### src/rtl/eif_tdm_if.sv
// Handshake bundle between the TDM scheduler (master) and the shared EIF update datapath (slave).
interface eif_tdm_if #(
  parameter int STATE_W = 8,
  parameter int CUR_W   = 8
) ();
  logic               dp_req;
  logic [STATE_W-1:0] dp_state;
  logic [CUR_W-1:0]   dp_current;
  logic               dp_done;
  logic [STATE_W-1:0] dp_next;
  logic               dp_spike;

  modport master (output dp_req, dp_state, dp_current, input dp_done, dp_next, dp_spike);
  modport slave  (input dp_req, dp_state, dp_current, output dp_done, dp_next, dp_spike);
endinterface

### src/rtl/eif_tdm_scheduler.sv
// Round-robin scheduler sharing one EIF update datapath across N_NEURONS stored neuron states.
// Optional refractory skipping is compiled in with `define EIF_REFRACTORY_EN.

// Per-neuron storage: membrane state, last spike flag and (optionally) refractory counter.
module eif_tdm_cell #(
  parameter int STATE_W = 8
`ifdef EIF_REFRACTORY_EN
  , parameter int REFRAC_SWEEPS = 2
`endif
) (
  input  logic               clk,
  input  logic               rst_n,
  input  logic               wr_en,
  input  logic               skip,
  input  logic [STATE_W-1:0] wr_state,
  input  logic               wr_spike,
  output logic [STATE_W-1:0] state,
  output logic               spike,
  output logic               busy
);
  always_ff @(posedge clk or negedge rst_n) begin
    if (!rst_n) begin
      state <= '0;
      spike <= 1'b0;
    end else if (wr_en) begin
      state <= skip ? '0 : wr_state;
      spike <= !skip && wr_spike;
    end
  end

`ifdef EIF_REFRACTORY_EN
  localparam int RC_W = $clog2(REFRAC_SWEEPS + 1);
  logic [RC_W-1:0] cnt;

  // A skipped writeback consumes one refractory sweep.
  always_ff @(posedge clk or negedge rst_n) begin
    if (!rst_n)
      cnt <= '0;
    else if (wr_en) begin
      if (skip)
        cnt <= cnt - 1'b1;
      else if (wr_spike)
        cnt <= RC_W'(REFRAC_SWEEPS);
    end
  end
  assign busy = |cnt;
`else
  assign busy = 1'b0;
`endif
endmodule

module eif_tdm_scheduler #(
  parameter int N_NEURONS     = 4,
  parameter int STATE_W       = 8,
  parameter int CUR_W         = 8,
  parameter int TIMEOUT       = 15,
  parameter int REFRAC_SWEEPS = 2
) (
  input  logic                         clk,
  input  logic                         rst_n,
  input  logic                         run,
  input  logic [N_NEURONS*CUR_W-1:0]   cur_in,
  eif_tdm_if.master                    dp,
  output logic [$clog2(N_NEURONS)-1:0] slot,
  output logic [N_NEURONS-1:0]         spike_vec,
  output logic                         frame_done,
  input  logic [$clog2(N_NEURONS)-1:0] rd_sel,
  output logic [STATE_W-1:0]           rd_state,
  output logic                         err
);
  localparam int SW = $clog2(N_NEURONS);
  localparam int TW = $clog2(TIMEOUT + 1);

  localparam logic [1:0] S_IDLE  = 2'd0;
  localparam logic [1:0] S_ISSUE = 2'd1;
  localparam logic [1:0] S_WAIT  = 2'd2;
  localparam logic [1:0] S_WB    = 2'd3;

  logic [1:0]                            fsm;
  logic [TW-1:0]                         timer;
  logic [STATE_W-1:0]                    res_state;
  logic                                  res_spike;
  logic                                  wb_write;
  logic                                  wb_skip;
  logic [N_NEURONS-1:0][CUR_W-1:0]       cur_arr;
  logic [N_NEURONS-1:0][STATE_W-1:0]     states;
  logic [N_NEURONS-1:0]                  busy;
  logic [N_NEURONS-1:0]                  wr_en;

  assign cur_arr     = cur_in;
  assign dp.dp_state = states[slot];
  assign rd_state    = states[rd_sel];

  genvar i;
  generate
    for (i = 0; i < N_NEURONS; i++) begin : g_lane
      assign wr_en[i] = (fsm == S_WB) && (slot == SW'(i)) && (wb_write || wb_skip);

      eif_tdm_cell #(
        .STATE_W(STATE_W)
`ifdef EIF_REFRACTORY_EN
        , .REFRAC_SWEEPS(REFRAC_SWEEPS)
`endif
      ) u_cell (
        .clk      (clk),
        .rst_n    (rst_n),
        .wr_en    (wr_en[i]),
        .skip     (wb_skip),
        .wr_state (res_state),
        .wr_spike (res_spike),
        .state    (states[i]),
        .spike    (spike_vec[i]),
        .busy     (busy[i])
      );
    end
  endgenerate

  // dp_req is registered: it rises on leaving ISSUE and falls on leaving WAIT,
  // so operands are already stable for the whole time it is high.
  always_ff @(posedge clk or negedge rst_n) begin
    if (!rst_n) begin
      fsm           <= S_IDLE;
      slot          <= '0;
      timer         <= '0;
      dp.dp_req     <= 1'b0;
      dp.dp_current <= '0;
      res_state     <= '0;
      res_spike     <= 1'b0;
      wb_write      <= 1'b0;
      wb_skip       <= 1'b0;
      err           <= 1'b0;
      frame_done    <= 1'b0;
    end else begin
      frame_done <= 1'b0;
      case (fsm)
        S_IDLE: begin
          if (run) fsm <= S_ISSUE;
        end
        S_ISSUE: begin
          dp.dp_current <= cur_arr[slot];
          timer         <= '0;
          wb_write      <= 1'b0;
          if (busy[slot]) begin
            wb_skip <= 1'b1;
            fsm     <= S_WB;
          end else begin
            wb_skip   <= 1'b0;
            dp.dp_req <= 1'b1;
            fsm       <= S_WAIT;
          end
        end
        S_WAIT: begin
          // A result arriving on the final allowed cycle still wins over the timeout.
          if (dp.dp_done) begin
            res_state <= dp.dp_next;
            res_spike <= dp.dp_spike;
            wb_write  <= 1'b1;
            dp.dp_req <= 1'b0;
            fsm       <= S_WB;
          end else if (timer == TW'(TIMEOUT - 1)) begin
            err       <= 1'b1;
            wb_write  <= 1'b0;
            dp.dp_req <= 1'b0;
            fsm       <= S_WB;
          end else begin
            timer <= timer + 1'b1;
          end
        end
        default: begin
          wb_write <= 1'b0;
          wb_skip  <= 1'b0;
          if (slot == SW'(N_NEURONS - 1)) begin
            slot       <= '0;
            frame_done <= 1'b1;
          end else begin
            slot <= slot + 1'b1;
          end
          fsm <= run ? S_ISSUE : S_IDLE;
        end
      endcase
    end
  end
endmodule
### src/flat_wrapper.sv
// flat-port wrapper written by rule: the top's interface ports become plain ports
module eif_tdm_scheduler_flat 
#(
  parameter int N_NEURONS     = 4,
  parameter int STATE_W       = 8,
  parameter int CUR_W         = 8,
  parameter int TIMEOUT       = 15,
  parameter int REFRAC_SWEEPS = 2
)
  (clk, rst_n, run, cur_in, slot, spike_vec, frame_done, rd_sel, rd_state, err, dp_dp_req, dp_dp_state, dp_dp_current, dp_dp_done, dp_dp_next, dp_dp_spike);
  eif_tdm_if #(.STATE_W(STATE_W), .CUR_W(CUR_W)) dp_i ();
  input  logic clk;
  input  logic rst_n;
  input  logic run;
  input  logic [N_NEURONS*CUR_W-1:0] cur_in;
  output logic [$clog2(N_NEURONS)-1:0] slot;
  output logic [N_NEURONS-1:0] spike_vec;
  output logic frame_done;
  input  logic [$clog2(N_NEURONS)-1:0] rd_sel;
  output logic [STATE_W-1:0] rd_state;
  output logic err;
  output wire logic [$bits(dp_i.dp_req)-1:0] dp_dp_req;
  output wire logic [$bits(dp_i.dp_state)-1:0] dp_dp_state;
  output wire logic [$bits(dp_i.dp_current)-1:0] dp_dp_current;
  input wire logic [$bits(dp_i.dp_done)-1:0] dp_dp_done;
  input wire logic [$bits(dp_i.dp_next)-1:0] dp_dp_next;
  input wire logic [$bits(dp_i.dp_spike)-1:0] dp_dp_spike;
  assign dp_dp_req = dp_i.dp_req;
  assign dp_dp_state = dp_i.dp_state;
  assign dp_dp_current = dp_i.dp_current;
  assign dp_i.dp_done = dp_dp_done;
  assign dp_i.dp_next = dp_dp_next;
  assign dp_i.dp_spike = dp_dp_spike;
  eif_tdm_scheduler #(.N_NEURONS(N_NEURONS), .STATE_W(STATE_W), .CUR_W(CUR_W), .TIMEOUT(TIMEOUT), .REFRAC_SWEEPS(REFRAC_SWEEPS)) u_core (.clk(clk), .rst_n(rst_n), .run(run), .cur_in(cur_in), .dp(dp_i), .slot(slot), .spike_vec(spike_vec), .frame_done(frame_done), .rd_sel(rd_sel), .rd_state(rd_state), .err(err));
endmodule
### config.mk
export PLATFORM = ihp-sg13g2
export DESIGN_NAME = eif_tdm_scheduler_flat
export DESIGN_NICKNAME = d
export VERILOG_FILES = /design/src/rtl/eif_tdm_if.sv /design/src/rtl/eif_tdm_scheduler.sv /design/src/flat_wrapper.sv
export SDC_FILE = /design/constraint.sdc
export NUM_CORES = 1
export LEC_CHECK = 0
export ABC_CLOCK_PERIOD_IN_PS = 1300
export BUFFER_PORTS_ARGS = -buffer_cell sg13g2_buf_2
export CAP_MARGIN = 20
export CORE_AREA = 25 25 130 133
export CTS_BUF_LIST = sg13g2_buf_4 sg13g2_buf_8 sg13g2_buf_16
export DETAILED_ROUTE_END_ITERATION = 10
export DIE_AREA = 0 0 155 158
export GPL_ROUTABILITY_DRIVEN = 0
export PLACE_DENSITY = 0.83
export RECOVER_POWER = 100
export SYNTH_ARGS = -nofsm -noshare
export SYNTH_HDL_FRONTEND = slang
export SYNTH_SLANG_ARGS = --single-unit
### constraint.sdc
create_clock -name clk -period 1.3 [get_ports clk]
set_input_delay 0.13 -clock clk [delete_from_list [all_inputs] [get_ports clk]]
set_output_delay 0.13 -clock clk [all_outputs]
set_load 0.02 [all_outputs]
# After elaboration in Yosys (flattened, before gate mapping)
# Cells that the tools add are included.
[op_classes] n_mux=29 n_eq_ne=12 reduce_logical=22 magnitude_cmp=2 bitwise=2 addsub=2
[ops] operator="$bmux W8 S2" n=3
[ops] operator="$mux W8" n=4
[ops] operator="$mux W1" n=10
[ops] operator="$logic_and A1 B1 Y1" n=9
[ops] operator="$reduce_and A3 Y1" n=3
[ops] operator="$eq A2 B2 Y1 const B" n=4
[ops] operator="$mux W2" n=4
[ops] operator="$mux W4" n=2
[ops] operator="$ne A2 B2 Y1 const B" n=4
[ops] operator="$pmux W4 S2" n=1
[ops] operator="$lt A2 B3 Y1 const B" n=2
[ops] operator="$pmux W1 S2" n=3
[ops] operator="$pmux W2 S3" n=1
[ops] operator="$reduce_and A2 Y1" n=3
[ops] operator="$add A4 B1 Y4 const B" n=1
[ops] operator="$eq A2 B1 Y1 const B" n=2
[ops] operator="$eq A4 B4 Y1 const B" n=1
[ops] operator="$logic_not A2 Y1" n=2
[ops] operator="$ne A3 B2 Y1 const B" n=1
[ops] operator="$reduce_or A3 Y1" n=1
[ops] operator="$add A2 B1 Y2 const B" n=1
[ops] operator="$bmux W1 S2" n=1
[ops] operator="$not A1 Y1" n=2
[ops] operator="$reduce_bool A2 Y1" n=1
[ops] operator="other kinds (3)" n=3
[totals] out_inout_bits=33 regBits=66 word_cells=88

# Longest topological paths before layout
# Gate-level depths: netlist of run 1.
[logic_depth] word_depth=4 depth_mapped=6 depth_no_buf=4

# Modules after synthesis
# Synthesis of run 1 repeated with hierarchy kept, for this count alone.
[hier_totals] cells_unflattened=268 hier_area_um2=6471.9
[modules_own_cells] mod="eif_tdm_scheduler" cells_per_inst=148 n_inst=1 area_per_inst_um2=3489.1
[modules_own_cells] mod="eif_tdm_cell" cells_per_inst=30 n_inst=4 area_per_inst_um2=745.7

# Worst setup path after synthesis of run 1
# Ideal clock, no wire load.
[synth_timing] path_type="register to output" from="register u_core.slot[1]" to="output dp_dp_state[0]" stages_incl_launch_ff=4 n_path_buf=2 arrival_ps=908 slack_ps=262 cell_sequence="dfrbpq_1 buf_4 buf_4 mux4_1"
[synth_between] elab_chain_cells=2
[synth_rtl] item="start, declared" line="eif_tdm_scheduler.sv:64" rtl="output logic [$clog2(N_NEURONS)-1:0] slot,"
[synth_rtl] item="start signal, assigned" line="eif_tdm_scheduler.sv:176" rtl="slot <= slot + 1'b1;"
[synth_rtl] item="$bmux W8 S2" line="eif_tdm_scheduler.sv:91" rtl="assign dp.dp_state = states[slot];"
[synth_rtl] item="$mux W8 (implied by the code)" line="eif_tdm_scheduler.sv:91"
[synth_rtl] item="end, declared" line="flat_wrapper.sv:23" rtl="output wire logic [$bits(dp_i.dp_state)-1:0] dp_dp_state;"
# Every way passes these cells. The select of a mux whose other input is x is not followed.

# Worst setup path after layout of run 1
[layout_timing] from="register u_core.slot[1]" to="output dp_dp_state[1]"
# The elaborated chain is that of the path after synthesis.

==> results of run 1 <==
cell families after synthesis:
group                  synth area share
multiplexers                      0.323
flip-flops                        0.547
AND/OR/NAND/NOR                  0.0593
buffers and inverters            0.0477
AO/OA/AOI/OAI                    0.0181
XOR/XNOR                        0.00499
worst paths after layout:
check / endpoint / cells past startpoint
worst max-delay path: dp_dp_state[1] / 3
worst min-delay path: u_core.dp.dp_current[2] / 3
worst max register to register: u_core.g_lane[2].u_cell.state[6] / 5
worst min register to register: u_core.err / 1
max in group asynchronous: u_core.g_lane[2].u_cell.state[2] / 4
min in group asynchronous: u_core.dp.dp_req / 2
worst min-delay path, delay by kind of cell:
kind,cells,cell delay (ns)
muxes,2,0.23
buffers and inverters,1,0.05
where the power goes:
part           switching [mW]  internal, mW  total, mW
sequential              0.430          3.85       4.28
clock                   0.735          1.91       2.65
combinational            1.10          1.55       2.65
total                    2.27          7.31       9.58
Yosys cell counts:
library cell / count / area share
mux2_1: 53 / 0.17
or2_1: 2 / 0.0031
buf_4: 3 / 0.0075
buf_1: 7 / 0.0087
nor2_1: 4 / 0.0050
nor3_2: 4 / 0.011
nor4_1: 3 / 0.0056
and2_2: 1 / 0.0019
buf_2: 3 / 0.0047
and3_1: 1 / 0.0022
a21oi_1: 5 / 0.0078
nand4_1: 1 / 0.0019
xnor2_1: 2 / 0.0050
nand2b_1: 2 / 0.0031
dfrbpq_1: 65 / 0.55
a221oi_1: 1 / 0.0025
o21ai_1: 5 / 0.0078
inv_1: 7 / 0.0066
nand2_1: 9 / 0.011
nand2_2: 1 / 0.0019
buf_8: 5 / 0.020
nand3b_1: 2 / 0.0044
nor2b_1: 3 / 0.0047
mux4_1: 24 / 0.16
nor3_1: 2 / 0.0031
state kept, by name, indices dropped and copies added (netlist names):
signal,cells
u_core.slot,2
u_core.fsm,2
u_core.dp.dp_current,8
u_core.frame_done,1
u_core.timer,4
u_core.res_state,8
u_core.g_lane.u_cell.spike,4
u_core.wb_write,1
u_core.res_spike,1
u_core.g_lane.u_cell.state,32
u_core.dp.dp_req,1
u_core.err,1
repair_timing:
action                                  in CTS  in global routing
gates cloned                                 0                  0
endpoints found under the hold margin       21                  3
setup buffers                                1                  4
hold buffers                                17                  5
resized for setup                            6                  4
pin swaps                                    0                  1
endpoints found under the setup margin       9                  6
cell type report:
cell class,count,area [um^2]
clock buffer,17,740
inverter,7,39.9
timing repair buffer,133,1340
clock inverter,15,81.6
multi-input combinational,125,2330
sequential,65,3190
fill,481,3300
metal layers:
layer,global-route usage,up-vias
Metal3,0.109,49
Metal5,0,-
Metal4,0.00134,0
Metal1,-,1155
Metal2,0.170,1023
==> impl_metrics.ini, run 1 <==
[worst_setup_path]
path_cells = buf_16 > mux4_1 > buf_8
crit_slowest_cell = mux4_1
cp_data_required_time_ns = 1.17
critical_path_class = reg2out
worstPathArrival_ns = 1.13
cp-startpoint = u_core.slot[1]
start_kind = flop
crit_family = multiplexers
critical_path.max_fanout = 8
rrSetupSlack_ns = 0.07
timing.rr.start = u_core.slot[1]
cp-end-kind = output pin
max_stage_delay_ns = 0.25
crit_buf_inv = 2

[flow_run]
maxCapViolCount = 0

[power_and_ir_drop]
power.static_leakage_nw = 276
total_power_mw = 9.58
irDropWorstVdd_mv = 7.83
cellPowerDensity_nw_per_um2 = 1240

[floorplanning]
io_pins = 80
die_h_um = 158
die_width_um = 155
start_util = 0.528
die-area_um2 = 24500
core-area_um2 = 11000
nWellTaps = 0
fp-row-count = 28

[routing]
metal3_length_um = 5320
wl_per_cell_um = 32.9
drt_iter0_drc = 130
post-route-drc-count = 0
vias_per_cell = 6.15
drt_wl_total_um = 11900
route.metal4.wl_um = 312
vias = 2227
highest_layer = Metal4
ant_nets = 0
drt-pass1-iter-count = 4
wl_metal2_um = 6260

[placement]
io_buffers = 79
dp_cells = 303
dp_slack_ns = 0.219
place_hpwl_um = 8670
place_area_um2 = 6530

[synthesis]
ys_ff_latch = 65
synthCells = 215
avgSynthCellArea_um2 = 27.1
ys_seq_area_frac = 0.547
yosysWarnings = 1
synth_nets = 262
netlist_area_um2 = 5820
synthDistinctLibCells = 25

[sta]
slew_violations = 0
postLayoutSetupSlackWorst_ns = 0.0408
tns_ns = 0
tightest_slew_ns = 0.328
min_period_ns = 1.26
drv_fanout = 1
fin_worst_skew_ns = 0.00513
rsz0062_at_grt = yes
relSlewSlack = 0.869
timing.final.crit_share = 0.969
holdWs_ns = 0.0228
finalHoldViolCount = 0
fmax_mhz = 794
finalSetupViolCount = 0

[final_layout]
synthToLayoutAreaGrowth_pct = 32.7
layout_commonest_cell = dfrbpq_1
layout_common_cells = dfrbpq_1 (63), buf_2 (56), mux2_1 (53), buf_1 (51), mux4_1 (24)
final_util = 0.700
fin_nets = 396
drive_gt1_frac = 0.227
final_area_um2 = 7720
stdcell_count = 362
antennaDiodeCount = 0

[status]
violations = fanout limit
status = finished, violations left

[worst_hold_path]
holdCritStartpoint = cur_in[18]
hold_class = in2reg

[global_route]
grt_pass1_vias = 2427
grt_max_degree = 17
grt-ovfl-total = 0
grt_usage = 0.0681
grt_pass1_wl_um = 17800
antenna_found_initial = 0

[clocking]
htreeDepth = 4
clock_sink_count = 65
numCtsBuffers = 17
clk_path_buf_depth = 2
cts_tree = built
cts_root_buf = buf_4
insertion_delay_ns = 0.46
clk_pin_slew_ns = 0.03
No activity file was read; power rests on OpenSTA's default activity.
==> run 2, diff against run 1 <==
ABC_CLOCK_PERIOD_IN_PS = 1200   (was 1300)
clock period = 1.2 ns   (was 1.3 ns; I/O delays follow)
==> run 2 against run 1 <==
The flow finishes with violations (fanout limit, setup timing). Routed wire length up 6.9%. Global-route usage up 0.58 points. Clock skew increased by 0.0018 ns. Non-clock buffer count is 13 higher. Total power rose by 10%. Sequential share of layout area down 1.5 points. Flip-flop and latch count stayed put. Register-to-register slack worse by 0.04 ns. Combinational power rose by 15%. Sequential power rose by 8.4%. Worst setup slack lost 0.062 ns. Via count up 3.8%. Critical path type unchanged. Highest routed layer unchanged.
==> impl_metrics.ini, run 2 (same netlist as run 1, synthesis figures left out) <==
[sta]
rsz0062_at_grt = yes
finalHoldViolCount = 0
finalSetupViolCount = 8
drv_fanout = 1
slew_violations = 0
fmax_mhz = 819
min_period_ns = 1.22
postLayoutSetupSlackWorst_ns = -0.0209
fin_worst_skew_ns = 0.00688
relSlewSlack = 0.869
tightest_slew_ns = 0.329
timing.final.crit_share = 1.02
holdWs_ns = 0.0243

[power_and_ir_drop]
p_switching_mw = 2.50
irDropWorstVdd_mv = 12.3
switching_share = 0.236
cellInternalPower_mw = 8.08
p_comb_frac = 0.290
cellPowerDensity_nw_per_um2 = 1320
power.static_leakage_nw = 265
power_frac_clock = 0.271
p_seq_frac = 0.439

[worst_hold_path]
min_path_cells = 3
hold_class = in2reg
holdCritStartpoint = cur_in[8]
min_to = u_core.dp.dp_current[0]

[final_layout]
regMostFlops = u_core.g_lane.u_cell.state
top_regs = u_core.g_lane.u_cell.state: 32 flops, u_core.dp.dp_current: 8 flops, u_core.res_state: 8 flops
stdcell_count = 375
drive_gt1_frac = 0.235
fin_nets = 409
fillers = 453
synthToLayoutAreaGrowth_pct = 37.9
layout_common_cells = dfrbpq_1 (63), buf_2 (59), mux2_1 (53), buf_1 (45), dlygate4sd3_1 (33)
multiInputGateArea_um2 = 2320
final_area_um2 = 8020
layout_commonest_cell = dfrbpq_1
antennaDiodeCount = 0
largest_register_ffs = 32
ff_latch_area_um2 = 3190

[global_route]
grt_pass1_wl_um = 19100
gr-usage-metal3 = 0.113
grt-ovfl-total = 0
grt_usage = 0.0739
grt_pass1_vias = 2544
grt_util_metal4 = 0.000767
grt.busiest_layer = Metal2
grt_max_degree = 17
antenna_found_initial = 0
use_metal2 = 0.192

[worst_setup_path]
worstPathArrival_ns = 1.10
crit_family = flip-flops
cp_data_required_time_ns = 1.08
timing.rr.start = u_core.fsm[0]
rrSetupSlack_ns = 0.03
crit_buf_inv = 2
start_kind = flop
path_cells = buf_16 > mux4_1 > buf_2
cp.depth = 3
cp-end-kind = output pin
ff2ff_path_depth = 5
r2r_end = u_core.g_lane[1].u_cell.state[1]
critical_path_class = reg2out
critical_path.max_fanout = 8
crit_slowest_cell = dfrbpq_2
max_stage_delay_ns = 0.22

[status]
status = finished, violations left
violations = fanout limit, setup timing

[placement]
io_buffers = 79
place_hpwl_um = 8800
place_area_um2 = 6590
dp_cells = 306

[routing]
drt_wl_total_um = 12700
vias = 2312
drt_iter0_drc = 133
drt-pass1-iter-count = 4
route.metal4.wl_um = 314
ant_nets = 0
post-route-drc-count = 0
metal3_length_um = 5590
vias_per_cell = 6.17
wl_per_cell_um = 33.9
wl_metal2_um = 6820

[clocking]
clock_sink_count = 65
cts_tree = built
insertion_delay_ns = 0.46
htreeDepth = 4
cts_root_buf = buf_4
clk_path_buf_depth = 2
clk_pin_slew_ns = 0.03
numCtsBuffers = 17

[floorplanning]
start_util = 0.528
fp-row-count = 28
die-area_um2 = 24500
io_pins = 80
nWellTaps = 0
die_width_um = 155
die_h_um = 158
core-area_um2 = 11000

[flow_run]
maxCapViolCount = 0
==> run 2: tightest hold or removal path: cells and delay by family <==
kind,cells,cell delay [ns]
multiplexers,2,0.24
buffers and inverters,1,0.05
==> run 2: cell type report <==
type                    count  share of cell area
flip-flops and latches     65               0.398
clock inverters            15              0.0102
multi-input cells         125               0.290
inverters                   7             0.00475
repair buffers            146               0.205
clock buffers              17              0.0923
==> run 2: worst max path at each step <==
stage                                            end           start  slack (ns)
detailed placement           u_core.dp.dp_current[7]  u_core.slot[0]        0.15
CTS                                   dp_dp_state[1]  u_core.slot[1]       -0.05
global placement    u_core.g_lane[0].u_cell.state[1]   u_core.fsm[0]        0.20
global route                          dp_dp_state[1]  u_core.slot[1]       -0.09
finish                                dp_dp_state[1]  u_core.slot[1]       -0.02
floorplan                             dp_dp_state[0]  u_core.slot[1]        0.17
==> run 2: what timing repair did <==
item                                    4_1_cts  5_1_grt
hold endpoints to repair                     22        2
pin swaps                                     0        0
cloned                                        0        0
setup buffers                                 3        1
gates resized for setup                      12        5
hold buffers                                 30        3
endpoints found under the setup margin       10        9
==> run 2: power groups by stage <==
stage                     Combinational [mW]  Clock [mW]  Sequential (mW)
after floorplan                         1.96           0             4.61
after global placement                  2.69           0             4.62
after detailed placement                2.75           0             4.66
after CTS                               3.05        2.91             4.65
after global routing                    3.28        3.02             4.74
final                                   3.06        2.87             4.64
==> run 2: stage by stage <==
| stage | TNS [ns] | power, mW | setup slack [ns] | util |
|---|---|---|---|---|
| 5_1_grt | -1.11 | 11.0 | -0.0865 | 0.727 |
| 3_5_place_dp | 0 | 7.42 | 0.148 | 0.597 |
| 6_report | -0.103 | 10.6 | -0.0209 | 0.727 |
| 3_3_place_gp | 0 | 7.31 | 0.197 | 0.597 |
| 2_1_floorplan | 0 | 6.56 | 0.172 | - |
| 4_1_cts | -0.302 | 10.6 | -0.0543 | 0.729 |
==> run 2: per-layer routing <==
| layer | part of all wire | vias to the layer above |
|---|---|---|
| Metal1 | - | 1182 |
| Metal2 | 0.54 | 1078 |
| Metal3 | 0.44 | 52 |
| Metal4 | 0.025 | 0 |
| Metal5 | 0 | - |
==> run 3, diff against run 2 <==
ABC_CLOCK_PERIOD_IN_PS = 1050   (was 1200)
CORE_AREA = 25 25 166 169   (was 25 25 130 133)
DIE_AREA = 0 0 191 194   (was 0 0 155 158)
PLACE_DENSITY = 0.54   (was 0.83)
clock period = 1.05 ns   (was 1.2 ns; I/O delays follow)
==> run 3 against run 2 <==
The run ends with fanout limit unresolved. Register-to-register slack got worse by 0.02 ns. Worst setup slack improved by 0.025 ns. Non-clock buffer count decreased by 24. Global-route usage decreased by 2.9 points. Via count decreased by 8.9%. Sequential power increased by 14%. Clock-buffer cell count unchanged. Final area decreased by 4.9%. Combinational power increased by 13%. Worst hold slack got worse by 0.013 ns. Clock skew decreased by 0.0029 ns. Die area increased by 51%. Critical path type unchanged. Largest cell class unchanged. Highest routed layer unchanged.
==> impl_metrics.ini, run 3 (same netlist as run 1, synthesis figures left out) <==
[worst_setup_path]
rrSetupSlack_ns = 0.01
timing.rr.start = u_core.fsm[0]
cp-startpoint = u_core.slot[1]
ff2ff_path_depth = 5
start_kind = flop
critical_path.max_fanout = 5
cp_data_required_time_ns = 0.94
r2r_end = u_core.g_lane[0].u_cell.state[0]
worstPathArrival_ns = 0.94
critical_path_class = reg2out
cp-end-kind = output pin

[sta]
drv_fanout = 1
slew_violations = 0
fmax_mhz = 956
fin_worst_skew_ns = 0.00403
rsz0062_at_grt = yes
finalSetupViolCount = 0
tns_ns = 0
relSlewSlack = 0.903
tightest_slew_ns = 0.242
timing.final.crit_share = 0.996
min_period_ns = 1.05
finalHoldViolCount = 0

[clocking]
cts_tree = built
numCtsBuffers = 17
clock_sink_count = 65
cts_root_buf = buf_8
insertion_delay_ns = 0.29
clk_path_buf_depth = 2
htreeDepth = 4
clk_pin_slew_ns = 0.03

[final_layout]
layout_commonest_cell = dfrbpq_1
fillers = 1198
synthToLayoutAreaGrowth_pct = 31.1
layout_common_cells = dfrbpq_1 (63), buf_2 (59), mux2_1 (53), buf_1 (47), mux4_1 (24)
top_regs = u_core.g_lane.u_cell.state: 32 flops, u_core.dp.dp_current: 8 flops, u_core.res_state: 8 flops
antennaDiodeCount = 0
final_util = 0.389
drive_gt1_frac = 0.274
largest_register_ffs = 32
fin_nets = 385
regMostFlops = u_core.g_lane.u_cell.state

[global_route]
grt-ovfl-total = 0
grt_usage = 0.0453
grt_max_degree = 17
grt_pass1_vias = 2338
antenna_found_initial = 0
grt_pass1_wl_um = 17900

[power_and_ir_drop]
cellPowerDensity_nw_per_um2 = 1570
irDropWorstVdd_mv = 14.1
power.static_leakage_nw = 806
p_switching_mw = 2.86
cellInternalPower_mw = 9.14
switching_share = 0.239
p_seq_frac = 0.440
p_comb_frac = 0.289
power_frac_clock = 0.271

[routing]
ant_nets = 0
post-route-drc-count = 0
drt_iter0_drc = 80
wl_metal2_um = 6440
drt_wl_total_um = 12200
metal3_length_um = 5670
drt-pass1-iter-count = 4
vias_per_cell = 6.00
vias = 2106
route.metal4.wl_um = 92
wl_per_cell_um = 34.8

[placement]
place_hpwl_um = 9220
io_buffers = 79

[floorplanning]
nWellTaps = 0
die_width_um = 191
fp-row-count = 37
io_pins = 80
core-area_um2 = 19600
die-area_um2 = 37100
start_util = 0.297
die_h_um = 194

[worst_hold_path]
hold_class = in2reg
min_to = u_core.res_state[4]
holdCritStartpoint = dp_dp_next[4]
min_path_cells = 2

[flow_run]
maxCapViolCount = 0

[status]
violations = fanout limit
status = finished, violations left
[run 3: cell count changes in the layout (fill, tap and decap cells not counted), sizes merged]
cell	before	now
dlygate4sd3	33	4
buf	130	135
[run 3: stage by stage]
step	area, um^2	std cells	hold slack (ns)	total power, mW	setup slack [ns]
2_1_floorplan	5820	215	0.202	7.50	0.0367
3_3_place_gp	6700	309	0.281	8.69	0.0635
3_5_place_dp	6700	309	0.287	8.71	0.0534
4_1_cts	7640	349	0.000409	12.1	-0.0166
5_1_grt	7630	351	0.00262	12.5	-0.0504
6_report	7630	351	0.0115	12.0	0.00437
[run 3: final cells by class]
type / count / area (um^2) / share of cell area
clock buffers: 17 / 749 / 0.0982
clock inverters: 15 / 81.6 / 0.0107
inverters: 7 / 38.1 / 0.00500
multi-input cells: 125 / 2350 / 0.308
flip-flops and latches: 65 / 3190 / 0.418
repair buffers: 122 / 1220 / 0.160
[run 3: power groups by stage]
| stage | clock (mW) | sequential (mW) | combinational [mW] |
|---|---|---|---|
| 2_1_floorplan | 0 | 5.26 | 2.24 |
| 3_3_place_gp | 0 | 5.29 | 3.40 |
| 3_5_place_dp | 0 | 5.31 | 3.41 |
| 4_1_cts | 3.31 | 5.28 | 3.54 |
| 5_1_grt | 3.43 | 5.39 | 3.73 |
| 6_report | 3.26 | 5.28 | 3.47 |
[run 3: what timing repair did]
action | 4_1_cts | 5_1_grt
hold endpoints to repair | 2 | 2
setup endpoints to repair | 8 | 30
pin swaps | 0 | 1
gates resized for setup | 5 | 9
hold buffers | 2 | 2
setup buffers | 6 | 0
[run 3: worst max-delay path by stage]
stage / cells after the start / endpoint
after floorplan: 3 / dp_dp_state[0]
after global placement: 5 / u_core.dp.dp_current[5]
after detailed placement: 5 / u_core.dp.dp_current[3]
after CTS: 3 / dp_dp_state[5]
after global routing: 4 / dp_dp_state[4]
final: 3 / dp_dp_state[7]
[run 3: metal layers]
| layer | up-vias | track usage | share of wire |
|---|---|---|---|
| Metal3 | 21 | 0.0749 | 0.46 |
| Metal1 | 1138 | - | - |
| Metal4 | 0 | 0 | 0.0075 |
| Metal5 | - | 0 | 0 |
| Metal2 | 947 | 0.110 | 0.53 |
[run 3: worst max-delay path, stage by stage, from the launching register on]
cell	delay, ns
dfrbpq_2	0.22
buf_8	0.11
mux4_1	0.22
buf_2	0.10
